`config.mk`:
```
export PLATFORM = asap7
export DESIGN_NAME = pla_eval_sched
export DESIGN_NICKNAME = d
export VERILOG_FILES = /design/src/rtl/pla_eval_pkg.sv /design/src/rtl/pla_eval_sched_rr_arbiter.sv /design/src/rtl/pla_eval_sched.sv
export SDC_FILE = /design/constraint.sdc
export NUM_CORES = 1
export LEC_CHECK = 0
export BUFFER_PORTS_ARGS = -buffer_cell BUFx2_ASAP7_75t_R
export CAP_MARGIN = 20
export CORE_MARGIN = 1.5
export CORE_UTILIZATION = 45
export CORNER = TC
export DETAILED_ROUTE_END_ITERATION = 6
export MAX_ROUTING_LAYER = M5
export PLACE_DENSITY = 0.69
export SETUP_SLACK_MARGIN = 20.0
export SLEW_MARGIN = 20
export SYNTH_ARGS = -nofsm -noshare
export SYNTH_HDL_FRONTEND = slang
export SYNTH_SLANG_ARGS = --single-unit
```
`constraint.sdc`:
```
# times in ps, capacitances in fF
create_clock -name clk -period 730 [get_ports clk]
set_input_delay 146 -clock clk [delete_from_list [all_inputs] [get_ports clk]]
set_output_delay 146 -clock clk [all_outputs]
set_load 0.5 [all_outputs]
```
`src/rtl/pla_eval_pkg.sv`:
```
// -----------------------------------------------------------------------------
// pla_eval_pkg
// Shared widths and the response-entry layout for the PLA evaluation scheduler.
//   PLA_IN_W  : PLA input vector width  (x0..x6)
//   PLA_OUT_W : PLA output vector width (z0..z9)
//   MAX_ID_W  : widest requester tag carried in a response entry; users
//               truncate it to their own ID_W.
// -----------------------------------------------------------------------------
package pla_eval_pkg;

  localparam int PLA_IN_W  = 7;
  localparam int PLA_OUT_W = 10;
  localparam int MAX_ID_W  = 3;

  typedef struct packed {
    logic [PLA_OUT_W-1:0] z;
    logic [PLA_IN_W-1:0]  x;
    logic [MAX_ID_W-1:0]  id;
  } pla_rsp_t;

endpackage

```
`src/rtl/pla_eval_sched_rr_arbiter.sv`:
```
// -----------------------------------------------------------------------------
// rr_arbiter
// Round-robin arbiter with an owned rotating priority pointer. The search
// starts at the pointer and wraps modulo NUM_REQ; after a grant the pointer
// moves to one past the winner, otherwise it holds.
// Ports:
//   clk, rst_n  : clock, asynchronous active-low reset (pointer -> 0)
//   i_req       : per-requester request
//   i_en        : grant enable (no grant when low)
//   o_gnt       : one-hot grant (or zero), combinational
//   o_gnt_idx   : index of the granted requester (0 when no grant)
// -----------------------------------------------------------------------------
module rr_arbiter #(
  parameter int NUM_REQ = 4,
  parameter int IDX_W   = $clog2(NUM_REQ)
) (
  input  logic               clk,
  input  logic               rst_n,
  input  logic [NUM_REQ-1:0] i_req,
  input  logic               i_en,
  output logic [NUM_REQ-1:0] o_gnt,
  output logic [IDX_W-1:0]   o_gnt_idx
);

  logic [IDX_W-1:0] r_ptr;
  logic             w_found;
  logic [IDX_W-1:0] w_j;

  always_comb begin
    o_gnt     = '0;
    o_gnt_idx = '0;
    w_found   = 1'b0;
    w_j       = '0;
    for (int i = 0; i < NUM_REQ; i++) begin
      w_j = IDX_W'((int'(r_ptr) + i) % NUM_REQ);
      if (i_en && !w_found && i_req[w_j]) begin
        w_found      = 1'b1;
        o_gnt[w_j]   = 1'b1;
        o_gnt_idx    = w_j;
      end
    end
  end

  always_ff @(posedge clk or negedge rst_n) begin
    if (!rst_n) begin
      r_ptr <= '0;
    end else if (|o_gnt) begin
      r_ptr <= (o_gnt_idx == IDX_W'(NUM_REQ - 1)) ? '0 : o_gnt_idx + 1'b1;
    end
  end

endmodule

```
`src/rtl/pla_eval_sched.sv`:
```
// -----------------------------------------------------------------------------
// pla_eval_sched
// Time-shares one external combinational PLA (x0..x6 -> z0..z9) among NUM_REQ
// requesters. A round-robin arbiter issues at most one vector per cycle into a
// registered stage driving pla_x; the PLA result is captured on the next edge
// into a response FIFO together with the vector and the requester id.
// Issue is credit-gated so the FIFO can never overflow: a slot must exist for
// every vector already in flight (fifo count + stage-1 valid < RSP_DEPTH).
// A pop does not return credit until the following cycle.
//
// Optional build macro: PLA_EVAL_SCHED_CHECK_EN
//   Defined  : each captured PLA result is checked against the identities
//              z8 == ~x3, z7 == x2^x3, z6 == ~x1 ^ (x2|~x3); a mismatch sets
//              the sticky chk_err. Data is pushed unchanged.
//   Undefined: chk_err is tied low.
//
// Ports:
//   clk, rst_n  : clock, asynchronous active-low reset
//   req_valid   : per-requester request valid
//   req_ready   : per-requester accept, one-hot or zero (combinational)
//   req_x       : per-requester vectors, slice i = [7*i+6:7*i]
//   pla_x       : registered vector to the PLA inputs (holds when idle)
//   pla_z       : PLA outputs, combinational from pla_x
//   rsp_valid / rsp_ready : response handshake
//   rsp_z, rsp_x, rsp_id  : head FIFO entry
//   eval_cnt    : saturating count of captured evaluations
//   chk_err     : sticky PLA self-check error
// -----------------------------------------------------------------------------
module pla_eval_sched
  import pla_eval_pkg::*;
#(
  parameter int NUM_REQ   = 4,
  parameter int RSP_DEPTH = 2,
  parameter int ID_W      = $clog2(NUM_REQ)
) (
  input  logic                        clk,
  input  logic                        rst_n,
  input  logic [NUM_REQ-1:0]          req_valid,
  output logic [NUM_REQ-1:0]          req_ready,
  input  logic [NUM_REQ*PLA_IN_W-1:0] req_x,
  output logic [PLA_IN_W-1:0]         pla_x,
  input  logic [PLA_OUT_W-1:0]        pla_z,
  output logic                        rsp_valid,
  input  logic                        rsp_ready,
  output logic [PLA_OUT_W-1:0]        rsp_z,
  output logic [PLA_IN_W-1:0]         rsp_x,
  output logic [ID_W-1:0]             rsp_id,
  output logic [15:0]                 eval_cnt,
  output logic                        chk_err
);

  localparam int PTR_W = $clog2(RSP_DEPTH);
  localparam int CNT_W = PTR_W + 1;

  logic [NUM_REQ-1:0]  w_gnt;
  logic [ID_W-1:0]     w_gnt_idx;
  logic                w_credit;
  logic [CNT_W:0]      w_occ;
  logic [PLA_IN_W-1:0] w_sel_x;

  logic                r_s1_valid;
  logic [PLA_IN_W-1:0] r_s1_x;
  logic [ID_W-1:0]     r_s1_id;

  pla_rsp_t            r_mem [RSP_DEPTH];
  logic [PTR_W-1:0]    r_wr;
  logic [PTR_W-1:0]    r_rd;
  logic [CNT_W-1:0]    r_cnt;
  logic [15:0]         r_eval_cnt;

  logic                w_push;
  logic                w_pop;
  logic                w_full;
  pla_rsp_t            w_push_data;
  pla_rsp_t            w_head;
  logic                w_unused_id;

  // Credit counts the in-flight stage-1 entry; same-cycle pops are ignored.
  always_comb begin
    w_occ    = {1'b0, r_cnt} + {{CNT_W{1'b0}}, r_s1_valid};
    w_credit = (w_occ < (CNT_W + 1)'(RSP_DEPTH));
  end

  rr_arbiter #(
    .NUM_REQ (NUM_REQ),
    .IDX_W   (ID_W)
  ) u_arb (
    .clk       (clk),
    .rst_n     (rst_n),
    .i_req     (req_valid),
    .i_en      (w_credit),
    .o_gnt     (w_gnt),
    .o_gnt_idx (w_gnt_idx)
  );

  assign req_ready = w_gnt;

  always_comb begin
    w_sel_x = '0;
    for (int i = 0; i < NUM_REQ; i++) begin
      if (w_gnt[i]) w_sel_x = req_x[i*PLA_IN_W +: PLA_IN_W];
    end
  end

  // Stage 1: issue register driving the PLA inputs
  always_ff @(posedge clk or negedge rst_n) begin
    if (!rst_n) begin
      r_s1_valid <= 1'b0;
      r_s1_x     <= '0;
      r_s1_id    <= '0;
    end else begin
      r_s1_valid <= |w_gnt;
      if (|w_gnt) begin
        r_s1_x  <= w_sel_x;
        r_s1_id <= w_gnt_idx;
      end
    end
  end

  assign pla_x = r_s1_x;

  // Stage 2: capture PLA result into the response FIFO
  always_comb begin
    w_push_data    = '0;
    w_push_data.z  = pla_z;
    w_push_data.x  = r_s1_x;
    w_push_data.id = MAX_ID_W'(r_s1_id);
  end

  assign w_push = r_s1_valid;
  assign w_pop  = rsp_valid && rsp_ready;
  assign w_full = (r_cnt == CNT_W'(RSP_DEPTH));

  always_ff @(posedge clk or negedge rst_n) begin
    if (!rst_n) begin
      for (int i = 0; i < RSP_DEPTH; i++) r_mem[i] <= '0;
      r_wr       <= '0;
      r_rd       <= '0;
      r_cnt      <= '0;
      r_eval_cnt <= '0;
    end else begin
      if (w_push) begin
        r_mem[r_wr] <= w_push_data;
        r_wr        <= r_wr + 1'b1;
      end
      if (w_pop) r_rd <= r_rd + 1'b1;
      if (w_push && !w_pop)      r_cnt <= r_cnt + 1'b1;
      else if (!w_push && w_pop) r_cnt <= r_cnt - 1'b1;
      if (w_push && (r_eval_cnt != 16'hFFFF)) r_eval_cnt <= r_eval_cnt + 16'd1;
    end
  end

  assign w_head      = r_mem[r_rd];
  assign rsp_valid   = (r_cnt != '0);
  assign rsp_z       = w_head.z;
  assign rsp_x       = w_head.x;
  assign rsp_id      = w_head.id[ID_W-1:0];
  assign eval_cnt    = r_eval_cnt;
  // Upper tag bits beyond ID_W are always zero here.
  assign w_unused_id = ^w_head.id;

`ifdef PLA_EVAL_SCHED_CHECK_EN
  logic w_chk_bad;
  logic r_chk_err;

  always_comb begin
    w_chk_bad = (pla_z[8] != ~r_s1_x[3]) ||
                (pla_z[7] != (r_s1_x[2] ^ r_s1_x[3])) ||
                (pla_z[6] != (~r_s1_x[1] ^ (r_s1_x[2] | ~r_s1_x[3])));
  end

  always_ff @(posedge clk or negedge rst_n) begin
    if (!rst_n) begin
      r_chk_err <= 1'b0;
    end else if (w_push && w_chk_bad) begin
      r_chk_err <= 1'b1;
    end
  end

  assign chk_err = r_chk_err;
`else
  assign chk_err = 1'b0;
`endif

`ifndef SYNTHESIS
  // Credit gating makes a push into a full FIFO a design bug.
  always_ff @(posedge clk) begin
    if (rst_n) begin
      assert (!(w_push && w_full && !w_pop))
        else $error("pla_eval_sched: push into full response FIFO");
    end
  end
`endif

endmodule

```
==> summary.md, run 1 <==
| Metric | Value |
|---|---|
| Worst r2r src | `u_arb.r_ptr[0]$_DFFE_PN0P_` |
| Combinational Power Share | `0.572` |
| Number of synthesis warnings | `1` |
| DRC viols | `0` |
| Slew headroom | `0.288` |
| Die X | `14.4 um` |
| Hold Path Sink | `r_mem[20]$_DFFE_PN0P_` |
| Leak | `0.0470 uW` |
| Fin cells | `around 650` |
| Reg2reg path depth | `7` |
| Worst Setup Start Kind | `flop` |
| Clk pwr share | `0.100` |
| Layout area overhead | `20.2%` |
| Vias | `between 4000 and 5000` |
| Placed cells | `~630` |
| Starting density of the core | `0.468` |
| Hold Path Cell Cnt | `1` |
| Setup Viol. Count Final | `0` |
| Hold crit path type | `flop to flop` |
| Worst endpoint required time | `584 ps` |
| Net Sw Frac | `0.389` |
| Clock transition at path regs | `around 21 ps` |
| Setup TNS | `0 ps` |
| Die height | `about 14 um` |
| Wl on M2 | `448 um` |
| Sink Count | `70` |
| Highest clock rate | `approximately 1500 MHz` |
| Core area | `between 100 and 150 um^2` |
| Pre-antenna DRT Iters | `4` |
| Hold Buf Count CTS | `0` |
| Share of power burned in registers | `0.328` |
| CTS tree | `done` |
| # fillers | `~740` |
| Worst hold start | `r_mem[20]$_DFFE_PN0P_` |
| Worst setup slack after layout | `between 80 and 90 ps` |
| First-pass GRT wire length | `between 1500 and 2000 um` |
| Clk_skew | `3.84 ps` |
| RD Place Congestion | `just under 0.6` |
| Max-Cap Viols | `0` |
| Post-CTS setup buffer count | `0` |
| Yosys reg bits | `70` |
| Setup repair after global routing missed its margin | `false` |
| H-tree levels | `3` |
| Fin nets | `between 600 and 700` |
| CP Max Fanout | `14` |
| CP Class | `flop to primary output` |
| Largest net degree at the start of global routing | `71` |
| Die area | `between 200 and 250 um^2` |
| Status | `finished clean` |
| Share of layout cells above drive strength 1 | `0.403` |
| Async SR Flop Fraction | `1.00` |
| Worst VDD drop | `1940 uV` |
| # diodes | `0` |
| Ys flop type | `DFFASRHQNx1` |
| Reg2reg setup slack | `roughly 260 ps` |
| Total Power | `a little under 700 uW` |
| Netlist cell types | `36` |
| Register area | `between 20 and 30 um^2` |
| IO Pins | `93` |
| PwrDens | `9740 mW/mm^2` |
| Iter 0 DRT Violations | `64` |
| Vias in the first global route | `just under 4000` |
| Dpl ws | `roughly 150 ps` |
| Arrival @ worst endpoint | `between 500 and 600 ps` |
| Period utilisation layout | `0.887` |
| Synthesized area per cell | `approximately 0.14 um^2` |
| Vias per Instance | `roughly 6.3` |
| Hold Fails Final Rpt | `0` |
| DRT Wirelength | `roughly 1100 um` |
| Post-cts sizing count | `0` |
| CP endpoint kind | `primary output` |
| Root Driver | `BUFx4` |
| Slew Limit Fails | `0` |
| Worst Tran Pin Value | `228 ps` |
| Post-Syn Area | `about 59 um^2` |
| Fin crit period | `647 ps` |
| Total track usage | `0.0888` |
| Port bufs | `just over 90` |
| Worst reg2reg endpoint | `pla_x[5]$_DFFE_PN0P_` |
| M4 WL | `54 um` |
| Synthesized instance count | `between 400 and 500` |
| Total gr overflow | `0` |
| Num rows | `41` |
| Post-route ant nets | `0` |
| Internal power | `~420 uW` |
| M3 Wirelength | `around 540 um` |
| CTS Buf Count | `9` |
| Sw power | `~270 uW` |
| Clk buf depth | `2` |
| Wire per inst | `between 1.5 and 2 um` |
| Sequential area share after synthesis | `0.450` |
| DP HPWL | `~840 um` |
| Final core occ | `0.562` |
| Area of the multi-input gates | `27.4 um^2` |
| Clock Latency Late Sink | `roughly 62 ps` |
-- routing by layer --
metal	up-vias	GRT usage	share of wire
M4	81	0.0146	0.047
M2	2215	0.144	0.39
M5	0	0.0446	0.089
M1	1591	-	-
M6	0	-	0
M3	176	0.133	0.47
M7	-	-	0
-- cells by family (layout without fill, tap and decap cells) --
kind of cell           Yosys count  count (layout)  synth area share
flip-flops                      70              70             0.450
AND/OR/NAND/NOR                117             117             0.178
other                            2              71           0.00148
buffers and inverters           84             168            0.0838
XOR/XNOR                        13              13            0.0354
AO/OA/AOI/OAI                  124             124             0.252
-- cells in the final DEF, fill, tap and decap left out, drive strengths merged, types with 6 or more instances in the layout --
cell type | synthesis | routed
AND2 | 18 | 18
AO21 | 26 | 26
AO222 | 7 | 7
BUF | 26 | 107
DFFASRHQN | 70 | 70
INV | 58 | 61
NAND2 | 42 | 42
NOR2 | 18 | 18
OA21 | 47 | 47
OA211 | 6 | 6
OA22 | 7 | 7
OAI22 | 7 | 7
OR2 | 11 | 11
OR3 | 19 | 19
TIEHI | 1 | 70
XNOR2 | 12 | 12
-- layout make-up --
class / count / area share
Timing Repair Buffer: 96 / 0.105
Sequential cell: 70 / 0.374
Tap cell: 82 / 0.0337
Multi-Input combinational cell: 254 / 0.387
Clock inverter: 3 / 0.00370
Inverter: 58 / 0.0362
Tie cell: 71 / 0.0438
Clock buffer: 11 / 0.0164
-- stage by stage --
stage	hold slack (ps)	area [um^2]
after floorplan	56.9	62.0
after global placement	59.0	68.9
after detailed placement	60.3	68.9
after CTS	59.7	70.3
after global routing	61.0	70.9
final	59.6	70.9
-- worst max-delay path, cell delays in order (launching register included) --
cell,delay [ps]
DFFASRHQNx1,99
INVx1,81
AO211x2,57
AO221x1,53
NOR3x1,27
OR4x1,78
INVx2,20
BUFx2,21
-- state kept, by name, summed over array words and instances, names as in the netlist --
| signal | cells |
|---|---|
| eval_cnt | 16 |
| u_arb.r_ptr | 2 |
| r_mem | 38 |
| r_cnt | 2 |
| r_rd | 1 |
| r_s1_valid | 1 |
| pla_x | 7 |
| r_s1_id | 2 |
| r_wr | 1 |
-- power groups by stage --
stage / logic (uW) / clock network, uW / registers (uW)
global route: 418 / 73.9 / 231
detailed placement: 396 / 0 / 230
floorplan: 352 / 0 / 216
finish: 395 / 69.0 / 226
CTS: 398 / 70.6 / 227
global placement: 394 / 0 / 229
-- worst max-delay path by stage --
stage / start / end / slack (ps) / cells past startpoint
after global placement: req_valid[1] / req_ready[2] / 155 / 8
after detailed placement: req_valid[1] / req_ready[2] / 152 / 8
final: u_arb.r_ptr[0]$_DFFE_PN0P_ / req_ready[2] / 83 / 7
after global routing: u_arb.r_ptr[0]$_DFFE_PN0P_ / req_ready[2] / 64 / 7
after floorplan: req_valid[2] / req_ready[0] / 216 / 8
after CTS: u_arb.r_ptr[0]$_DFFE_PN0P_ / req_ready[2] / 84 / 7
-- Yosys cell counts, drive strengths merged (5+ instances only) --
cell type | count | area share
AND2 | 18 | 0.028
AO21 | 26 | 0.039
AO211 | 5 | 0.020
AO222 | 7 | 0.021
AOI21 | 5 | 0.0099
BUF | 26 | 0.040
DFFASRHQN | 70 | 0.45
INV | 58 | 0.044
NAND2 | 42 | 0.062
NOR2 | 18 | 0.027
OA21 | 47 | 0.081
OA211 | 6 | 0.012
OA22 | 7 | 0.017
OAI21 | 5 | 0.0099
OAI22 | 7 | 0.017
OR2 | 11 | 0.016
OR3 | 19 | 0.028
OR4 | 5 | 0.0087
XNOR2 | 12 | 0.033
(Power assumes the default switching activity.)
==> inputs of run 2 (changes only) <==
==> constraint.sdc (replaced) <==
# times in ps, capacitances in fF
create_clock -name clk -period 730 [get_ports clk]
set_input_delay 0 -clock clk [delete_from_list [all_inputs] [get_ports clk]]
set_output_delay 0 -clock clk [all_outputs]
set_load 0.5 [all_outputs]
==> run 2 against run 1 <==
Effect of this change:
- routed wire length is 7.9% higher
- register-to-register slack worse by 38 ps
- clock power is 17% higher
- fmax is 27% higher
- clock-buffer cell count up 3
- via count grew 7.5%
- design area is 5.3% higher
- non-clock buffer count is 53 higher
- first-iteration DRC count shrank 9.4%
- clock skew grew 0.58 ps
- sequential share of layout area down 1.9 points
- critical path type is now flop to flop
- critical endpoint is now pla_x[1]$_DFFE_PN0P_
- highest routed layer unchanged
==> summary.md, run 2 (synthesized netlist as in run 1, its figures left out) <==
| Metric | Value |
|---|---|
| DRC viols | `0 (unchanged)` |
| Total track usage | `0.0950 (was 0.0888)` |
| Highest clock rate | `1960 MHz (was 1550 MHz)` |
| Slew Limit Fails | `0 (unchanged)` |
| CTS tree | `done (unchanged)` |
| PwrDens | `9850 mW/mm^2 (was 9740 mW/mm^2)` |
| Fin crit period | `511 ps (was 647 ps)` |
| # diodes | `0 (unchanged)` |
| Hold crit path type | `primary input to flop (was flop to flop)` |
| Commonest non-fill, non-tap cell in the layout | `BUFx2 (unchanged)` |
| DP HPWL | `872 um (was 841 um)` |
| Worst VDD drop | `2380 uV (was 1940 uV)` |
| Internal power | `457 uW (was 422 uW)` |
| Clk_skew | `4.42 ps (was 3.84 ps)` |
| Fin nets | `658 (was 605)` |
| CP endpoint kind | `flop (was primary output)` |
| Share of power burned in registers | `0.311 (was 0.328)` |
| CP Max Fanout | `18 (was 14)` |
| Pre-antenna DRT Iters | `2 (was 4)` |
| Combinational Power Share | `0.580 (was 0.572)` |
| Largest net degree at the start of global routing | `71 (unchanged)` |
| Worst Setup Start Kind | `flop (unchanged)` |
| Iter 0 DRT Violations | `58 (was 64)` |
| Worst r2r src | `u_arb.r_ptr[0]$_DFFE_PN0P_ (unchanged)` |
| Die height | `14.4 um (unchanged)` |
| Hold_ws | `2.79 ps (was 59.6 ps)` |
| Setup Viol. Count Final | `0 (unchanged)` |
| Core area | `126 um^2 (unchanged)` |
| Post-CTS setup buffer count | `0 (unchanged)` |
| Post-route cell area | `74.7 um^2 (was 70.9 um^2)` |
| Starting density of the core | `0.468 (unchanged)` |
| Arrival @ worst endpoint | `556 ps (was 501 ps)` |
| Clk pwr share | `0.110 (was 0.100)` |
| Worst Tran Pin Value | `224 ps (was 228 ps)` |
| First-pass GRT wire length | `2010 um (was 1870 um)` |
| CP Class | `flop to flop (was flop to primary output)` |
| Reg2reg setup slack | `219 ps (was 258 ps)` |
| IO Pins | `93 (unchanged)` |
| Clock transition at path regs | `23 ps (was 21 ps)` |
| CTS Buf Count | `9 (unchanged)` |
| Clock Latency Late Sink | `63 ps (was 62 ps)` |
| Hold Buf Count CTS | `54 (was 0)` |
| Most frequent cells in the layout | `149 x BUFx2, 70 x DFFASRHQNx1, 70 x TIEHIx1, 56 x INVx1, 47 x OA21x2 (was 92 x BUFx2, 70 x DFFASRHQNx1, 70 x TIEHIx1, 56 x INVx1, 47 x OA21x2)` |
| Leak | `0.0503 uW (was 0.0470 uW)` |
| Wire per inst | `1.76 um (was 1.77 um)` |
| Number of flip-flops in the largest register | `38 (unchanged)` |
| Max-Cap Viols | `0 (unchanged)` |
| Setup repair after global routing missed its margin | `false (unchanged)` |
| Total gr overflow | `0 (unchanged)` |
| Sink Count | `70 (unchanged)` |
| Worst Setup EP | `pla_x[1]$_DFFE_PN0P_ (was req_ready[2])` |
| Wl on M2 | `468 um (was 448 um)` |
| Vias in the first global route | `4225 (was 3955)` |
| # fillers | `714 (was 741)` |
| Hold Fails Final Rpt | `0 (unchanged)` |
| Root Driver | `BUFx4 (unchanged)` |
| Status | `finished clean (unchanged)` |
| Net Sw Frac | `0.379 (was 0.389)` |
| M3 Wirelength | `600 um (was 535 um)` |
| Post-route ant nets | `0 (unchanged)` |
| Worst endpoint required time | `775 ps (was 584 ps)` |
| H-tree levels | `3 (unchanged)` |
| Post-cts sizing count | `0 (unchanged)` |
| DRT Wirelength | `1230 um (was 1140 um)` |
| Slew headroom | `0.300 (was 0.288)` |
| Area after DPL | `68.8 um^2 (was 68.9 um^2)` |
| Clk buf depth | `2 (unchanged)` |
| Die area | `209 um^2 (unchanged)` |
| Worst reg2reg endpoint | `pla_x[1]$_DFFE_PN0P_ (was pla_x[5]$_DFFE_PN0P_)` |
| Setup TNS | `0 ps (unchanged)` |
| Reg2reg path depth | `8 (was 7)` |
| Sw power | `279 uW (was 269 uW)` |
| Vias | `4368 (was 4063)` |
| Launch point of the worst path | `u_arb.r_ptr[0]$_DFFE_PN0P_ (unchanged)` |
| Num rows | `41 (unchanged)` |
| M4 WL | `66 um (was 54 um)` |
| Layout area overhead | `26.6% (was 20.2%)` |
| Period utilisation layout | `0.699 (was 0.887)` |
| Vias per Instance | `6.24 (was 6.30)` |
| Die X | `14.4 um (unchanged)` |
| RD Place Congestion | `0.611 (was 0.594)` |
| Port bufs | `91 (unchanged)` |
| Share of layout cells above drive strength 1 | `0.456 (was 0.403)` |
| Reg with most FFs | `r_mem (unchanged)` |
-- run 2: changes by cell type in the layout (fill, tap and decap cells not counted), sizes merged --
cell	delta
INV	-1
BUF	+56
-- run 2: cell type report --
cell class              instances  area [um^2]  share of cell area
multi-input cells             254         27.4               0.367
flip-flops and latches         70         26.5               0.355
repair buffers                149         10.9               0.146
tie cells                      71         3.11              0.0416
inverters                      58         2.57              0.0344
well taps                      82         2.39              0.0320
clock buffers                  14         1.62              0.0217
clock inverters                 2        0.160             0.00215
-- run 2: critical path, cell delays in order, from the launching register on --
cell         delay [ps]
DFFASRHQNx1          98
INVx1                71
AO211x2              41
AO221x1              50
OR4x1                47
AOI22x1              72
OR2x2                62
OA22x2               30
BUFx2                17
-- run 2: per-layer routing --
metal  part of all wire  track usage
M2                 0.38        0.156
M6                    0            -
M4                0.054       0.0158
M5                0.077       0.0403
M3                 0.49        0.145
M7                    0            -
-- run 2: worst min path at each step --
| stage | start | endpoint | slack, ps | depth (start not counted) |
|---|---|---|---|---|
| finish | req_x[13] | pla_x[6]$_DFFE_PN0P_ | 3 | 4 |
| global route | req_x[13] | pla_x[6]$_DFFE_PN0P_ | 0.1 | 4 |
| CTS | req_x[11] | pla_x[4]$_DFFE_PN0P_ | 0.9 | 4 |
| detailed placement | pla_z[2] | r_mem[32]$_DFFE_PN0P_ | 26 | 2 |
| global placement | pla_z[1] | r_mem[31]$_DFFE_PN0P_ | 26 | 2 |
| floorplan | rst_n | eval_cnt[0]$_DFFE_PN0P_ | -21 | 0 |
-- run 2: power groups by stage --
stage	Combinational [uW]	Clock, uW	Sequential, uW
floorplan	352	0	216
global placement	390	0	231
detailed placement	394	0	232
CTS	428	81.8	229
global route	449	85.6	233
finish	426	80.7	228
-- run 2: stage by stage --
step / total power, uW / cells / setup slack, ps / util
CTS: 738 / 698 / 220 / 0.591
detailed placement: 626 / 628 / 243 / 0.546
floorplan: 568 / 479 / 370 / -
global route: 768 / 700 / 202 / 0.592
global placement: 621 / 628 / 250 / 0.546
finish: 736 / 700 / 219 / 0.592
==> inputs of run 3 (changes only) <==
ABC_AREA = 1   (was default)
PLACE_DENSITY = 0.68   (was 0.69)
clock period = 520 ps   (was 730 ps; I/O delays follow)
==> run 3 against run 2 <==
Effect of this change:
- worst setup slack lost 170 ps
- global-route usage is 0.13 points lower
- area after synthesis rose by 15%
- clock skew is 0.37 ps higher
- power up 68%
- routed wire length increased by 7.0%
- core utilization fell by 0.28 points
- hold slack better by 0.75 ps
- non-clock buffer count is 29 higher
- critical endpoint is now req_ready[2]
==> summary.md, run 3 <==
| Metric | Value |
|---|---|
| Clk buf depth | `2 (unchanged)` |
| Post-CTS setup buffer count | `0 (unchanged)` |
| Commonest non-fill, non-tap cell in the layout | `BUFx2 (unchanged)` |
| Area of the multi-input gates | `36.4 um^2 (was 27.4 um^2)` |
| Post-synth top cells | `74 x NAND2x1, 70 x DFFASRHQNx1, 49 x NOR2x1 (was 70 x DFFASRHQNx1, 56 x INVx1, 47 x OA21x2)` |
| Reg2reg path depth | `14 (was 8)` |
| Setup Viol. Count Final | `0 (unchanged)` |
| Layout area overhead | `26.3% (was 26.6%)` |
| Share of layout cells above drive strength 1 | `0.390 (was 0.456)` |
| IO Pins | `93 (unchanged)` |
| Max-Cap Viols | `0 (unchanged)` |
| Number of synthesis warnings | `1 (unchanged)` |
| Clk_skew | `4.79 ps (was 4.42 ps)` |
| Post-route ant nets | `0 (unchanged)` |
| Worst Setup Start Kind | `flop (unchanged)` |
| Synth top area share | `0.392 (was 0.450)` |
| DP HPWL | `974 um (was 872 um)` |
| Area after DPL | `78.3 um^2 (was 68.8 um^2)` |
| Arrival @ worst endpoint | `467 ps (was 556 ps)` |
| Post-Syn Area | `67.7 um^2 (was 59.0 um^2)` |
| Highest clock rate | `approximately 2100 MHz` |
| Reg with most FFs | `r_mem (unchanged)` |
| Fin nets | `764 (was 658)` |
| Synthesized area per cell | `0.140 um^2 (was 0.144 um^2)` |
| Post-cts sizing count | `0 (unchanged)` |
| Area contributors post-synth | `DFFASRHQNx1 39%, NAND2x1 9.6%, AOI21x1 7.6% (was DFFASRHQNx1 45%, OA21x2 8.1%, NAND2x1 6.2%)` |
| Synth area leader | `DFFASRHQNx1 (unchanged)` |
| Post-route cell area | `85.4 um^2 (was 74.7 um^2)` |
| RD Place Congestion | `0.583 (was 0.611)` |
| Clock Latency Late Sink | `62 ps (was 63 ps)` |
| Vias per Instance | `6.05 (was 6.24)` |
| # diodes | `0 (unchanged)` |
| Reg2reg setup slack | `63 ps (was 219 ps)` |
| Worst VDD drop | `3230 uV (was 2380 uV)` |
| H-tree levels | `3 (unchanged)` |
| M4 WL | `124 um (was 66 um)` |
| Clock transition at path regs | `20 ps (was 23 ps)` |
| # fillers | `783 (was 714)` |
| Hold Buf Count CTS | `79 (was 54)` |
| Setup TNS | `0 ps (unchanged)` |
| CTS Buf Count | `9 (unchanged)` |
| Core area | `145 um^2 (was 126 um^2)` |
| CP peak stage delay | `93 ps (was 98 ps)` |
| Most frequent cells in the layout | `170 x BUFx2, 74 x NAND2x1, 70 x DFFASRHQNx1, 70 x TIEHIx1, 49 x NOR2x1 (was 149 x BUFx2, 70 x DFFASRHQNx1, 70 x TIEHIx1, 56 x INVx1, 47 x OA21x2)` |
| Synthesized instance count | `485 (was 410)` |
| Largest net degree at the start of global routing | `44 (was 71)` |
| Wl on M2 | `522 um (was 468 um)` |
| Most frequent cell after synthesis | `NAND2x1 (was DFFASRHQNx1)` |
| Sequential area share after synthesis | `0.392 (was 0.450)` |
| Async SR Flop Fraction | `1.00 (unchanged)` |
| Hold crit path type | `primary input to flop (unchanged)` |
| Iter 0 DRT Violations | `97 (was 58)` |
| Hold Fails Final Rpt | `0 (unchanged)` |
| CP Max Fanout | `15 (was 18)` |
| CP Class | `flop to primary output (was flop to flop)` |
| Hold Path Sink | `r_cnt[1]$_DFFE_PN0P_ (was pla_x[6]$_DFFE_PN0P_)` |
| Sink Count | `70 (unchanged)` |
| First-pass GRT wire length | `2210 um (was 2010 um)` |
| Vias | `4892 (was 4368)` |
| Worst Tran Pin Value | `142 ps (was 224 ps)` |
| Worst reg2reg endpoint | `pla_x[1]$_DFFE_PN0P_ (unchanged)` |
| Worst r2r src | `u_arb.r_ptr[0]$_DFFE_PN0P_ (unchanged)` |
| Final core occ | `0.589 (was 0.592)` |
| Leak | `0.0578 uW (was 0.0503 uW)` |
| Slew headroom | `0.557 (was 0.300)` |
| Fin crit period | `between 400 and 500 ps` |
| Vias in the first global route | `4691 (was 4225)` |
| Die height | `15.3 um (was 14.4 um)` |
| DRC viols | `0 (unchanged)` |
| Period utilisation layout | `0.899` |
| Setup repair after global routing missed its margin | `false (unchanged)` |
| WP buf/inv | `4 (was 2)` |
| Wire per inst | `1.63 um (was 1.76 um)` |
| CTS tree | `done (unchanged)` |
| Num rows | `44 (was 41)` |
| Worst hold start | `rsp_ready (was req_x[13])` |
| DRT Wirelength | `1320 um (was 1230 um)` |
| Hold Path Cell Cnt | `4 (unchanged)` |
| Total gr overflow | `0 (unchanged)` |
| Worst path top cell family by delay | `buffers and inverters (was compound AO/OA/AOI/OAI gates)` |
| Die area | `233 um^2 (was 209 um^2)` |
| Root Driver | `BUFx4 (unchanged)` |
| M3 Wirelength | `620 um (was 600 um)` |
| Worst endpoint required time | `520 ps (was 775 ps)` |
| Pre-antenna DRT Iters | `3 (was 2)` |
| PwrDens | `14500 mW/mm^2 (was 9850 mW/mm^2)` |
| Register area | `26.5 um^2 (unchanged)` |
| Slew Limit Fails | `0 (unchanged)` |
| Yosys reg bits | `70 (unchanged)` |
| Crit path cell chain | `BUFx3 > AND2x2 > OAI21x1 > NAND2x1 > AOI21x1 > NAND2x2 > OAI21x1 > BUFx3 > INVx2 > NOR2x1 > BUFx2 (was INVx1 > AO211x2 > AO221x1 > OR4x1 > AOI22x1 > OR2x2 > OA22x2 > BUFx2)` |
| Hold_ws | `3.53 ps (was 2.79 ps)` |
| Netlist cell types | `29 (was 36)` |
| Total track usage | `0.0937 (was 0.0950)` |
| Port bufs | `91 (unchanged)` |
| Number of flip-flops in the largest register | `38 (unchanged)` |
| Starting density of the core | `0.467 (was 0.468)` |
| Ys flop type | `DFFASRHQNx1 (unchanged)` |
| CP endpoint kind | `primary output (was flop)` |
| Die X | `15.3 um (was 14.4 um)` |
| CP max-delay cell | `DFFASRHQNx1 (unchanged)` |
| Status | `finished clean (unchanged)` |
## run 3: changes by cell type after synthesis, moves of 9 or more
cell / change
AND2x2: +9
XNOR2x2: -12
NAND3x1: +27
OAI21x1: +38
NOR2x1: +31
AO21x1: -20
AOI21x1: +39
OR3x1: -19
OR2x2: -10
XOR2x2: +15
INVx1: -11
OA21x2: -13
NAND2x1: +32
## run 3: kinds of logic after synthesis
group / synth area share
buffers and inverters: 0.0683
flip-flops: 0.392
AND/OR/NAND/NOR: 0.287
XOR/XNOR: 0.0405
other: 0.00129
AO/OA/AOI/OAI: 0.211
## run 3: metrics by stage
stage	std cells	setup slack (ps)	power (uW)
finish	808	52.7	1240
global route	808	34.2	1300
CTS	808	51.8	1250
detailed placement	717	92.4	1080
global placement	717	98.1	1070
floorplan	554	154	973
## run 3: where the power goes
part	switching (uW)	internal [uW]
registers	69.7	273
clock network	51.2	46.5
logic	431	366
## run 3: worst max-delay path by stage
stage	cells past startpoint	to	slack, ps	from
floorplan	9	eval_cnt[0]$_DFFE_PN0P_	154	eval_cnt[0]$_DFFE_PN0P_
finish	11	req_ready[2]	53	u_arb.r_ptr[0]$_DFFE_PN0P_
detailed placement	12	u_arb.r_ptr[1]$_DFFE_PN0P_	92	u_arb.r_ptr[0]$_DFFE_PN0P_
global placement	12	u_arb.r_ptr[1]$_DFFE_PN0P_	98	u_arb.r_ptr[0]$_DFFE_PN0P_
global route	11	req_ready[2]	34	u_arb.r_ptr[0]$_DFFE_PN0P_
CTS	12	req_ready[2]	52	u_arb.r_ptr[0]$_DFFE_PN0P_
## run 3: area by class of cell
cell class | count | share of cell area
clock buffer | 11 | 0.0152
inverter | 51 | 0.0273
tie | 71 | 0.0363
clock inverter | 1 | 0.00102
sequential | 70 | 0.311
tap | 88 | 0.0300
multi-input combinational | 338 | 0.426
timing repair buffer | 178 | 0.153
## run 3: layer usage
layer,up-vias,track usage,share of wire
M1,1939,-,-
M2,2659,0.163,0.40
M3,242,0.137,0.47
M4,52,0.0270,0.094
M5,0,0.0255,0.037
M6,0,-,0
M7,-,-,0
## run 3: worst reg2reg max path, stage delays in order, from the launching register on
cell	delay, ps
DFFASRHQNx1	92
BUFx3	52
AND2x2	34
OAI21x1	13
NAND2x1	30
INVx1	23
NAND2x1	18
OAI21x1	14
AOI21x1	63
NAND3x1	23
NAND2x1	21
NOR2x1	12
BUFx2	20
NAND2x1	9
BUFx2	19
